### config.mk
export PLATFORM = asap7
export DESIGN_NAME = switch_debouncer
export DESIGN_NICKNAME = d
export VERILOG_FILES = /design/src/rtl/switch_debouncer.sv
export SDC_FILE = /design/constraint.sdc
export NUM_CORES = 1
export LEC_CHECK = 0
export ABC_AREA = 0
export BUFFER_PORTS_ARGS = -buffer_cell BUFx4_ASAP7_75t_R
export CAP_MARGIN = 25
export CORE_MARGIN = 3
export CORE_UTILIZATION = 45
export CORNER = WC
export CTS_CLUSTER_DIAMETER = 8
export DETAILED_ROUTE_END_ITERATION = 16
export HOLD_SLACK_MARGIN = 6.0
export PLACE_DENSITY = 0.66
export SLEW_MARGIN = 25
export SYNTH_ARGS = -nofsm -noshare
export SYNTH_HDL_FRONTEND = slang
export SYNTH_SLANG_ARGS = --single-unit
### constraint.sdc
# times in ps, capacitances in fF
create_clock -name clk -period 390 [get_ports clk]
set_clock_uncertainty 20 [all_clocks]
set_input_delay 19.5 -clock clk [delete_from_list [all_inputs] [get_ports clk]]
set_output_delay 19.5 -clock clk [all_outputs]
set_load 1 [all_outputs]
### src/rtl/switch_debouncer.sv
// ---------------------------------------------------------------------------
// switch_debouncer
//
// Multi-channel debouncer for front-panel switches and buttons. Each channel
// brings its raw switch into the clock domain through a two-flop synchroniser.
// A change is accepted only after the synchronised value has differed from the
// current level for STABLE_CYCLES consecutive cycles. The channel then emits a
// clean level, one-cycle press/release pulses, and an auto-repeat pulse train
// while the button is held.
//
// Ports
//   clk           in   1         single clock for all logic
//   rst           in   1         asynchronous, active-high reset
//   switch        in   CHANNELS  raw asynchronous switch inputs, active-high
//   level         out  CHANNELS  debounced level
//   rise          out  CHANNELS  one-cycle pulse on level 0->1 (press)
//   fall          out  CHANNELS  one-cycle pulse on level 1->0 (release)
//   repeat_pulse  out  CHANNELS  one-cycle auto-repeat pulse while held
// ---------------------------------------------------------------------------
module switch_debouncer #(
    parameter int CHANNELS      = 4,
    parameter int STABLE_CYCLES = 16,
    parameter int HOLD_CYCLES   = 64,
    parameter int REPEAT_CYCLES = 16
) (
    input  logic                clk,
    input  logic                rst,
    input  logic [CHANNELS-1:0] switch,
    output logic [CHANNELS-1:0] level,
    output logic [CHANNELS-1:0] rise,
    output logic [CHANNELS-1:0] fall,
    output logic [CHANNELS-1:0] repeat_pulse
);

    localparam int CW   = $clog2(STABLE_CYCLES);
    localparam int HMAX = (HOLD_CYCLES > REPEAT_CYCLES) ? HOLD_CYCLES : REPEAT_CYCLES;
    localparam int HW   = $clog2(HMAX);

    localparam logic [CW-1:0] STABLE_LAST = CW'(STABLE_CYCLES - 1);
    localparam logic [HW-1:0] HOLD_LAST   = HW'(HOLD_CYCLES - 1);
    localparam logic [HW-1:0] REPEAT_LAST = HW'(REPEAT_CYCLES - 1);

    typedef enum logic [1:0] {
        ST_IDLE,
        ST_HOLD,
        ST_REPEAT
    } state_t;

    for (genvar g = 0; g < CHANNELS; g++) begin : g_ch
        logic [1:0]    r_sync;
        logic [CW-1:0] r_cnt;
        logic          r_level;
        logic          r_rise;
        logic          r_fall;
        logic          r_rep;
        state_t        r_state;
        logic [HW-1:0] r_hcnt;

        logic          w_s;
        logic          w_accept;
        logic          w_rise_nxt;
        logic          w_fall_nxt;
        state_t        w_state_nxt;
        logic [HW-1:0] w_hcnt_nxt;
        logic          w_rep_nxt;

        assign w_s        = r_sync[1];
        assign w_accept   = (w_s != r_level) && (r_cnt == STABLE_LAST);
        assign w_rise_nxt = w_accept && w_s;
        assign w_fall_nxt = w_accept && !w_s;

        // Synchroniser, stability qualification and edge pulses. Any cycle in
        // which the synchronised value matches the level clears the counter,
        // so a single-cycle bounce restarts qualification from zero.
        always_ff @(posedge clk or posedge rst) begin
            if (rst) begin
                r_sync  <= '0;
                r_cnt   <= '0;
                r_level <= 1'b0;
                r_rise  <= 1'b0;
                r_fall  <= 1'b0;
            end else begin
                r_sync <= {r_sync[0], switch[g]};
                r_rise <= w_rise_nxt;
                r_fall <= w_fall_nxt;
                if (w_s == r_level) begin
                    r_cnt <= '0;
                end else if (w_accept) begin
                    r_cnt   <= '0;
                    r_level <= w_s;
                end else begin
                    r_cnt <= r_cnt + 1'b1;
                end
            end
        end

        // Hold FSM state register.
        always_ff @(posedge clk or posedge rst) begin
            if (rst) begin
                r_state <= ST_IDLE;
                r_hcnt  <= '0;
                r_rep   <= 1'b0;
            end else begin
                r_state <= w_state_nxt;
                r_hcnt  <= w_hcnt_nxt;
                r_rep   <= w_rep_nxt;
            end
        end

        // Hold FSM next state. The decision uses the same-edge rise/fall
        // terms, so entry to HOLD coincides with the rise pulse and a release
        // pre-empts a repeat pulse that would land in the fall cycle.
        always_comb begin
            w_state_nxt = r_state;
            w_hcnt_nxt  = r_hcnt;
            w_rep_nxt   = 1'b0;
            case (r_state)
                ST_IDLE: begin
                    if (w_rise_nxt) begin
                        w_state_nxt = ST_HOLD;
                        w_hcnt_nxt  = '0;
                    end
                end
                ST_HOLD: begin
                    if (w_fall_nxt) begin
                        w_state_nxt = ST_IDLE;
                        w_hcnt_nxt  = '0;
                    end else if (r_hcnt == HOLD_LAST) begin
                        w_state_nxt = ST_REPEAT;
                        w_hcnt_nxt  = '0;
                        w_rep_nxt   = 1'b1;
                    end else begin
                        w_hcnt_nxt = r_hcnt + 1'b1;
                    end
                end
                ST_REPEAT: begin
                    if (w_fall_nxt) begin
                        w_state_nxt = ST_IDLE;
                        w_hcnt_nxt  = '0;
                    end else if (r_hcnt == REPEAT_LAST) begin
                        w_hcnt_nxt = '0;
                        w_rep_nxt  = 1'b1;
                    end else begin
                        w_hcnt_nxt = r_hcnt + 1'b1;
                    end
                end
                default: begin
                    w_state_nxt = ST_IDLE;
                    w_hcnt_nxt  = '0;
                end
            endcase
        end

        assign level[g]        = r_level;
        assign rise[g]         = r_rise;
        assign fall[g]         = r_fall;
        assign repeat_pulse[g] = r_rep;
    end

endmodule

==> impl_metrics.tcl, run 1 <==
set metrics [dict create \
    status "complete, no violations" \
    synth_comb_area_leader "simple AND/OR/NAND/NOR gates" \
    timing.final.ws_setup_ps 5.62 \
    htree_levels 3 \
    pre_cts_ws_ps 6.66 \
    ys.warnings.count 1 \
    yosysMostFrequentCell "DFFASRHQNx1" \
    seq_area_frac_synth 0.497 \
    globalplace.congestion 0.494 \
    place_area_um2 64.6 \
    min_path_type "primary input to flop" \
    stdcell_area_um2 68.1 \
    crit_chain "OR4x1, OR3x1, OA211x2, AO221x1" \
    synth_fa_ha_area_frac 0 \
    start_kind "flop" \
    syn-cell-area_um2 55.0 \
    whs_ps 22.7 \
    synthTopCellsByCount "DFFASRHQNx1, INVx1, AND2x2" \
    drt_first_pass_iters 4 \
    hold_violations 0 \
    cap_violations 0 \
    rr_worst_depth 4 \
    clk_pin_slew_ps 34 \
    worst_slew_pin_slew_ps 131 \
    io_pins 22 \
    cts_tree "done" \
    gr-total-overflow 0 \
    path_class "flop to flop" \
    synth_seq_cells 72 \
    critPathBufInv 0 \
    drtIter0Drc 69 \
    cp_slowest_cell "DFFASRHQNx1" \
    synth_compound_area_frac 0.177 \
    start_util 0.462 \
    arrival_ps 448 \
    p_leak_nw 729 \
    hold_depth 5 \
    cts_sinks 72 \
    via_per_inst 6.11 \
    relSlewSlack 0.590 \
    synth_cells 378 \
    hold_start "switch[2]" \
    slew_viol_final 0 \
    hpwlAfterDp_um 667 \
    clkLatencyLatePin_ps 91 \
    syn_avg_cell_area_um2 0.145 \
    cts-buffers-inserted 9 \
    core-area_um2 119 \
    reg2reg_from "g_ch[2].r_cnt[0]" \
    syn_to_final_growth_pct 23.8 \
    p_total_mw 0.564 \
    die_x_um 17.1 \
    setup_violations 0 \
    synthDistinctLibCells 29 \
    die_area_um2 291 \
    power.density_nw_per_um2 8290 \
    async_reset_ff_frac 1.00 \
    clockBufferDepth 2 \
    grt_setup_unrepaired "true" \
    antenna_cells 0 \
    multi_input_area_um2 23.1 \
    min_period_ps 384 \
    timing.setup.tns_ps 0 \
    drc 0 \
    grt_util_all_layers 0.0386 \
    ys.flop_type "DFFASRHQNx1" \
    max_stage_delay_ps 98 \
    required_ps 454 \
    yosys.area.top_type "DFFASRHQNx1" \
    synth_area_leaders "DFFASRHQNx1, AND2x2, INVx1" \
    critical_path.top_delay_family "simple AND/OR/NAND/NOR gates" \
    root_buffer "BUFx4" \
    port_buffers 21 \
    vdd_drop_max_mv 3.87 \
    drive_above_1_share 0.399 \
    layout.nets 539 \
    synthSimpleGateAreaFrac 0.211 \
    ant_nets 0 \
    cp_max_fo 5 \
    period_share 0.986 \
    core.rowCount 40 \
    wl_per_cell_um 1.47 \
    seq_area_um2 27.3 \
    nFillCells 650 \
    fmax_ghz 2.60 \
    grt_max_degree 31 \
    whs_endpoint "g_ch[2].r_sync[0]" \
    grt_pass1_vias 3477 \
    synth_top_area_share 0.497 \
    r2r_setup_slack_ps 6 \
    grt_pass1_wl_mm 1.51 \
    end_kind "flop" \
    post_synth_xor_area_fraction 0.0321 \
    dr_total_vias 3767 \
    wirelength_um 906 \
    die_y_um 17.1 \
    reg2reg_to "g_ch[2].r_hcnt[1]" \
]
## layout make-up
| cell class | instances | share of cell area |
|---|---|---|
| tap | 80 | 0.0343 |
| inverter | 61 | 0.0398 |
| sequential | 72 | 0.401 |
| tie | 72 | 0.0463 |
| multi-input combinational | 219 | 0.340 |
| clock inverter | 2 | 0.00236 |
| clock buffer | 13 | 0.0212 |
| timing repair buffer | 98 | 0.115 |
## kinds of logic after synthesis
group           after synthesis
buf+inv                      86
simple gates                127
compound gates               81
flops                        72
xor+xnor                     11
other cells                   1
## report_power, final
group / switching [mW] / internal (mW) / leakage, nW / total [mW]
Sequential: 0.0292 / 0.182 / 156 / 0.212
Clock: 0.0572 / 0.0533 / 26.8 / 0.111
Combinational: 0.107 / 0.135 / 547 / 0.242
Total: 0.193 / 0.370 / 729 / 0.564
## state kept, by name, summed over array words and instances (netlist names)
| register | count |
|---|---|
| g_ch.r_hcnt | 24 |
| g_ch.r_cnt | 16 |
| g_ch.r_state | 8 |
| g_ch.r_sync | 8 |
| g_ch.r_fall | 4 |
| g_ch.r_level | 4 |
| g_ch.r_rep | 4 |
| g_ch.r_rise | 4 |
## routing by layer
| metal | share of wire | wire (µm) | global-route usage | vias to the layer above |
|---|---|---|---|---|
| M5 | 0.029 | 26 | 0.0148 | 0 |
| M4 | 0.052 | 47 | 0.0101 | 29 |
| M3 | 0.52 | 471 | 0.0810 | 119 |
| M6 | 0 | 0 | 0 | 0 |
| M7 | 0 | 0 | 0 | - |
| M1 | - | - | - | 1501 |
| M2 | 0.40 | 360 | 0.0806 | 2118 |
## what timing repair did
action,4_1_cts,5_1_grt
hold buffers,20,0
setup buffers,0,5
endpoints found under the hold margin,36,0
resized for setup,0,0
endpoints found under the setup margin,0,4
## worst min-delay path, cell delays in order
cell and delay, ps:
BUFx2 23, BUFx2 26, BUFx2 26, BUFx4 37
BUFx2 28
## stage by stage
step | util | instances
final | 0.572 | 617
after floorplan | - | 449
after global routing | 0.572 | 617
after CTS | 0.569 | 612
after global placement | 0.543 | 577
after detailed placement | 0.543 | 577
## worst max path at each step
stage                          start           endpoint  slack, ps  cells past startpoint
global placement    g_ch[0].r_cnt[3]  g_ch[0].r_hcnt[2]         11                      5
floorplan           g_ch[1].r_cnt[0]  g_ch[1].r_hcnt[1]        -17                      4
CTS                 g_ch[0].r_cnt[2]  g_ch[0].r_hcnt[1]          4                      5
finish              g_ch[2].r_cnt[0]  g_ch[2].r_hcnt[1]          6                      4
detailed placement  g_ch[0].r_cnt[3]  g_ch[0].r_hcnt[1]          7                      5
global route        g_ch[2].r_cnt[0]  g_ch[2].r_hcnt[1]         -2                      4
## cell usage in the layout, fill, tap and decap left out, types with 15 or more instances in the layout
master	netlist	layout
AND3x1	18	18
OA211x2	15	15
BUFx2	24	76
DFFASRHQNx1	72	72
BUFx4	0	30
OA21x2	18	18
AO21x1	17	17
INVx1	60	59
OR3x1	18	18
AND2x2	32	32
TIEHIx1	1	72
(Power assumes the default switching activity.)
==> run 2: changes to the inputs <==
clock period = 325 ps   (was 390 ps; I/O delays follow)
==> run 2 against run 1 <==
Effect of this change: the flow now finishes with violations (setup timing); power up 30%; clock power grew 35%; routed wire length grew 13%; worst setup slack worse by 64 ps; highest routed layer unchanged.
==> impl_metrics.tcl, run 2 (synthesized netlist as in run 1, its figures left out) <==
set metrics [dict create \
    gr-total-overflow 0 \
    status "complete, but fails checks" \
    die_area_um2 291 \
    start_kind "flop" \
    antenna_cells 0 \
    die_x_um 17.1 \
    worst_slew_pin_slew_ps 180 \
    final_cell_mix "BUFx2, DFFASRHQNx1, TIEHIx1" \
    drt_first_pass_iters 2 \
    grt_max_degree 28 \
    relSlewSlack 0.437 \
    drive_above_1_share 0.478 \
    switchingPower_mw 0.243 \
    ant_nets 0 \
    cap_violations 0 \
    pwr-share-clk 0.204 \
    largestRegisters "g_ch.r_hcnt x24, g_ch.r_cnt x16" \
    globalplace.congestion 0.501 \
    final_common_cell "BUFx2" \
    required_ps 396 \
    clkLatencyLatePin_ps 92 \
    largest_register "g_ch.r_hcnt" \
    drc 0 \
    power.internal_mw 0.489 \
    wl_per_cell_um 1.51 \
    cp_max_fo 5 \
    port_buffers 21 \
    core-area_um2 119 \
    power_frac_comb 0.453 \
    start_util 0.462 \
    end_kind "flop" \
    p_leak_nw 905 \
    wirelength_mm 1.03 \
    cts_tree "done" \
    timing.final.ws_setup_ps -58.5 \
    vdd_drop_max_mv 6.64 \
    layout.nets 602 \
    grt_pass1_vias 3893 \
    p_total_mw 0.734 \
    cts_sinks 72 \
    hold_violations 0 \
    syn_to_final_growth_pct 35.8 \
    setup_violations 45 \
    die_y_um 17.1 \
    hpwlAfterDp_um 746 \
    largest_reg_flops 24 \
    cts-buffers-inserted 9 \
    slew_viol_final 0 \
    htree_levels 3 \
    arrival_ps 455 \
    pre_cts_ws_ps -57.3 \
    io_pins 22 \
    min_period_ps 384 \
    root_buffer "BUFx4" \
    path_class "flop to flop" \
    clk_pin_slew_ps 34 \
    switching_share 0.332 \
    dr_total_vias 4060 \
    power.density_nw_per_um2 9830 \
    drtIter0Drc 86 \
    pwr-share-seq 0.342 \
    min_path_type "primary input to flop" \
    via_per_inst 5.96 \
    clockBufferDepth 2 \
    period_share 1.18 \
    core.rowCount 40 \
    whs_ps 16.7 \
    grt_util_all_layers 0.0438 \
    grt_setup_unrepaired "true" \
    failed_checks "setup timing" \
    fmax_ghz 2.61 \
    grt_pass1_wl_mm 1.67 \
]
[run 2: changes by cell type in the layout (fill, tap and decap cells not counted), sizes merged]
| cell | delta |
|---|---|
| BUF | +64 |
| INV | -1 |
| OA31 | +1 |
[run 2: repair_timing]
action                                 CTS  global route
pin swaps                               25            21
gates cloned                             0             1
endpoints found under the hold margin   31             0
hold buffers                            20             0
setup endpoints to repair               45            52
setup buffers                           18            10
resized for setup                       39            22
[run 2: layout make-up]
class	instances	area, µm²
Fill cell	629	44.3
Sequential cell	72	27.3
Multi-Input combinational cell	220	23.3
Timing Repair Buffer	160	13.7
Tie cell	72	3.15
Inverter	61	2.93
Tap cell	80	2.33
Clock buffer	15	1.82
Clock inverter	1	0.0729
[run 2: power by group through the flow]
stage	Combinational [mW]	Sequential [mW]	Clock (mW)
after CTS	0.327	0.251	0.152
after floorplan	0.239	0.266	0
final	0.332	0.251	0.150
after global routing	0.347	0.254	0.160
after global placement	0.315	0.254	0
after detailed placement	0.318	0.255	0
[run 2: worst paths after layout]
kind | cells after the start | to | slack (ps) | start
min | 5 | g_ch[1].r_sync[0] | 17 | switch[1]
max reg2reg | 5 | g_ch[2].r_hcnt[4] | -59 | g_ch[2].r_cnt[2]
min in group asynchronous | 6 | g_ch[2].r_hcnt[0] | 34 | rst
max in group asynchronous | 6 | g_ch[2].r_state[1] | 159 | rst
max | 5 | g_ch[2].r_hcnt[4] | -59 | g_ch[2].r_cnt[2]
min reg2reg | 1 | g_ch[3].r_sync[1] | 42 | g_ch[3].r_sync[0]
[run 2: metrics by stage]
stage          cells  setup TNS [ps]  cell area, µm²  utilization
2_1_floorplan    449           -1841            58.2            -
3_3_place_gp     621           -1206            68.0        0.572
3_5_place_dp     621           -1360            68.0        0.572
4_1_cts          674           -1378            73.5        0.617
5_1_grt          681           -1818            74.6        0.627
6_report         681           -1479            74.6        0.627
[run 2: worst max-delay path: stages, from the launching register on]
cell	delay, ps
DFFASRHQNx1	100
OR4x1	85
OR3x1	68
BUFx3	38
OA21x2	25
AO221x1	46
[run 2: layer usage]
layer,routed length (µm),share of wire,vias up,track usage
M6,0,0,0,0
M4,57,0.056,28,0.0109
M2,390,0.38,2251,0.0889
M1,-,-,1631,-
M5,32,0.031,0,0.0182
M7,0,0,-,0
M3,546,0.53,150,0.0936
==> run 3: changes to the inputs <==
SKIP_CTS_REPAIR_TIMING = 1   (was default)
==> run 3 against run 2 <==
Effect of this change: the run still ends with setup timing unresolved; flip-flop and latch count unchanged; first-iteration DRC count decreased by 8.1%; sequential share of layout area increased by 0.41 points; maximum frequency decreased by 0.42%; power decreased by 0.12%; die area unchanged; hold slack improved by 0.18 ps; global-route usage decreased by 0.18 points; non-clock buffer count decreased by 4; combinational power about the same; routed wire length unchanged; sequential power about the same; largest power group unchanged.
==> impl_metrics.tcl, run 3 (synthesized netlist as in run 1, its figures left out) <==
set metrics [dict create \
    die_x_um 17.1 \
    clockBufferDepth 2 \
    min_path_type "primary input to flop" \
    syn_to_final_growth_pct 34.3 \
    final_common_cell "BUFx2" \
    port_buffers 21 \
    p_total_mw 0.733 \
    grt_max_degree 31 \
    drc 0 \
    worst_slew_pin_slew_ps 186 \
    end_kind "flop" \
    dp_cells 621 \
    die_y_um 17.1 \
    stdcell_area_um2 73.8 \
    nFillCells 629 \
    min_period_ps 385 \
    gr-total-overflow 0 \
    via_per_inst 6.00 \
    timing.setup.tns_ps -1512 \
    drive_above_1_share 0.469 \
    die_area_um2 291 \
    wl_per_cell_um 1.52 \
    dr_total_vias 4065 \
    layout.cells.non_filler 677 \
    arrival_ps 456 \
    power.density_nw_per_um2 9930 \
    core.rowCount 40 \
    cts_tree "done" \
    fmax_ghz 2.60 \
    vdd_drop_max_mv 6.12 \
    setup_violations 42 \
    globalplace.congestion 0.501 \
    path_class "flop to flop" \
    drt_first_pass_iters 3 \
    grt_setup_unrepaired "true" \
    wirelength_mm 1.03 \
    clkLatencyLatePin_ps 92 \
    largest_register "g_ch.r_hcnt" \
    start_util 0.462 \
    period_share 1.19 \
    htree_levels 3 \
    root_buffer "BUFx4" \
    largest_reg_flops 24 \
    grt_pass1_vias 3682 \
    cap_violations 0 \
    drtIter0Drc 79 \
    place_area_um2 68.0 \
    core-area_um2 119 \
    cts_sinks 72 \
    required_ps 396 \
    grt_pass1_wl_mm 1.60 \
    clk_pin_slew_ps 34 \
    hold_violations 0 \
    final_cell_mix "BUFx2, DFFASRHQNx1, TIEHIx1" \
    largestRegisters "g_ch.r_hcnt x24, g_ch.r_cnt x16" \
    start_kind "flop" \
    status "complete, but fails checks" \
    hpwlAfterDp_um 746 \
    slew_viol_final 0 \
    p_leak_nw 871 \
    failed_checks "setup timing" \
    ant_nets 0 \
    timing.final.ws_setup_ps -60.2 \
    layout.nets 598 \
    relSlewSlack 0.418 \
    pre_cts_ws_ps -57.3 \
    io_pins 22 \
    cts-buffers-inserted 9 \
    whs_ps 16.9 \
    grt_util_all_layers 0.0419 \
    cp_max_fo 6 \
    antenna_cells 0 \
    post-route-util 0.620 \
]
run 3: cell types whose count changed in the layout (fill, tap and decap cells not counted):
| cell | before | now |
|---|---|---|
| BUFx3 | 32 | 29 |
| BUFx2 | 98 | 102 |
| BUFx4f | 0 | 1 |
| INVx3 | 8 | 4 |
| INVx2 | 4 | 5 |
| INVx1 | 50 | 53 |
| BUFx6f | 15 | 9 |
run 3: worst paths after layout:
check / from / slack (ps) / depth (start not counted) / end
worst max-delay path: g_ch[2].r_cnt[1] / -60 / 4 / g_ch[2].r_hcnt[1]
worst min-delay path: switch[1] / 17 / 5 / g_ch[1].r_sync[0]
worst max register to register: g_ch[2].r_cnt[1] / -60 / 4 / g_ch[2].r_hcnt[1]
worst min register to register: g_ch[3].r_sync[0] / 43 / 1 / g_ch[3].r_sync[1]
max in group asynchronous: rst / 157 / 6 / g_ch[2].r_state[1]
min in group asynchronous: rst / 34 / 6 / g_ch[2].r_hcnt[0]
run 3: metal layers:
metal,GRT usage,wire (µm),up-vias
M6,0,0,0
M7,0,0,-
M3,0.0872,541,154
M1,-,-,1623
M5,0.0182,32,0
M2,0.0871,391,2260
M4,0.0107,61,28
run 3: layout make-up:
| cell class | count | area, µm² | area share |
|---|---|---|---|
| Clock buffer | 15 | 1.82 | 0.0247 |
| Clock inverter | 1 | 0.0729 | 0.000988 |
| Inverter | 61 | 2.83 | 0.0383 |
| Multi-Input combinational cell | 220 | 23.3 | 0.316 |
| Sequential cell | 72 | 27.3 | 0.370 |
| Tap cell | 80 | 2.33 | 0.0316 |
| Tie cell | 72 | 3.15 | 0.0427 |
| Timing Repair Buffer | 156 | 13.0 | 0.176 |
run 3: worst max-delay path, cell delays in order, from the launching register on:
cell         delay [ps]
DFFASRHQNx1          99
OR4x1                81
OR3x1                71
OA211x2              65
AO221x1              47
run 3: report_power, final:
| part | internal [mW] | switching, mW | total (mW) |
|---|---|---|---|
| registers | 0.219 | 0.0324 | 0.251 |
| logic | 0.190 | 0.141 | 0.332 |
| clock network | 0.0807 | 0.0689 | 0.150 |
| total | 0.489 | 0.243 | 0.733 |
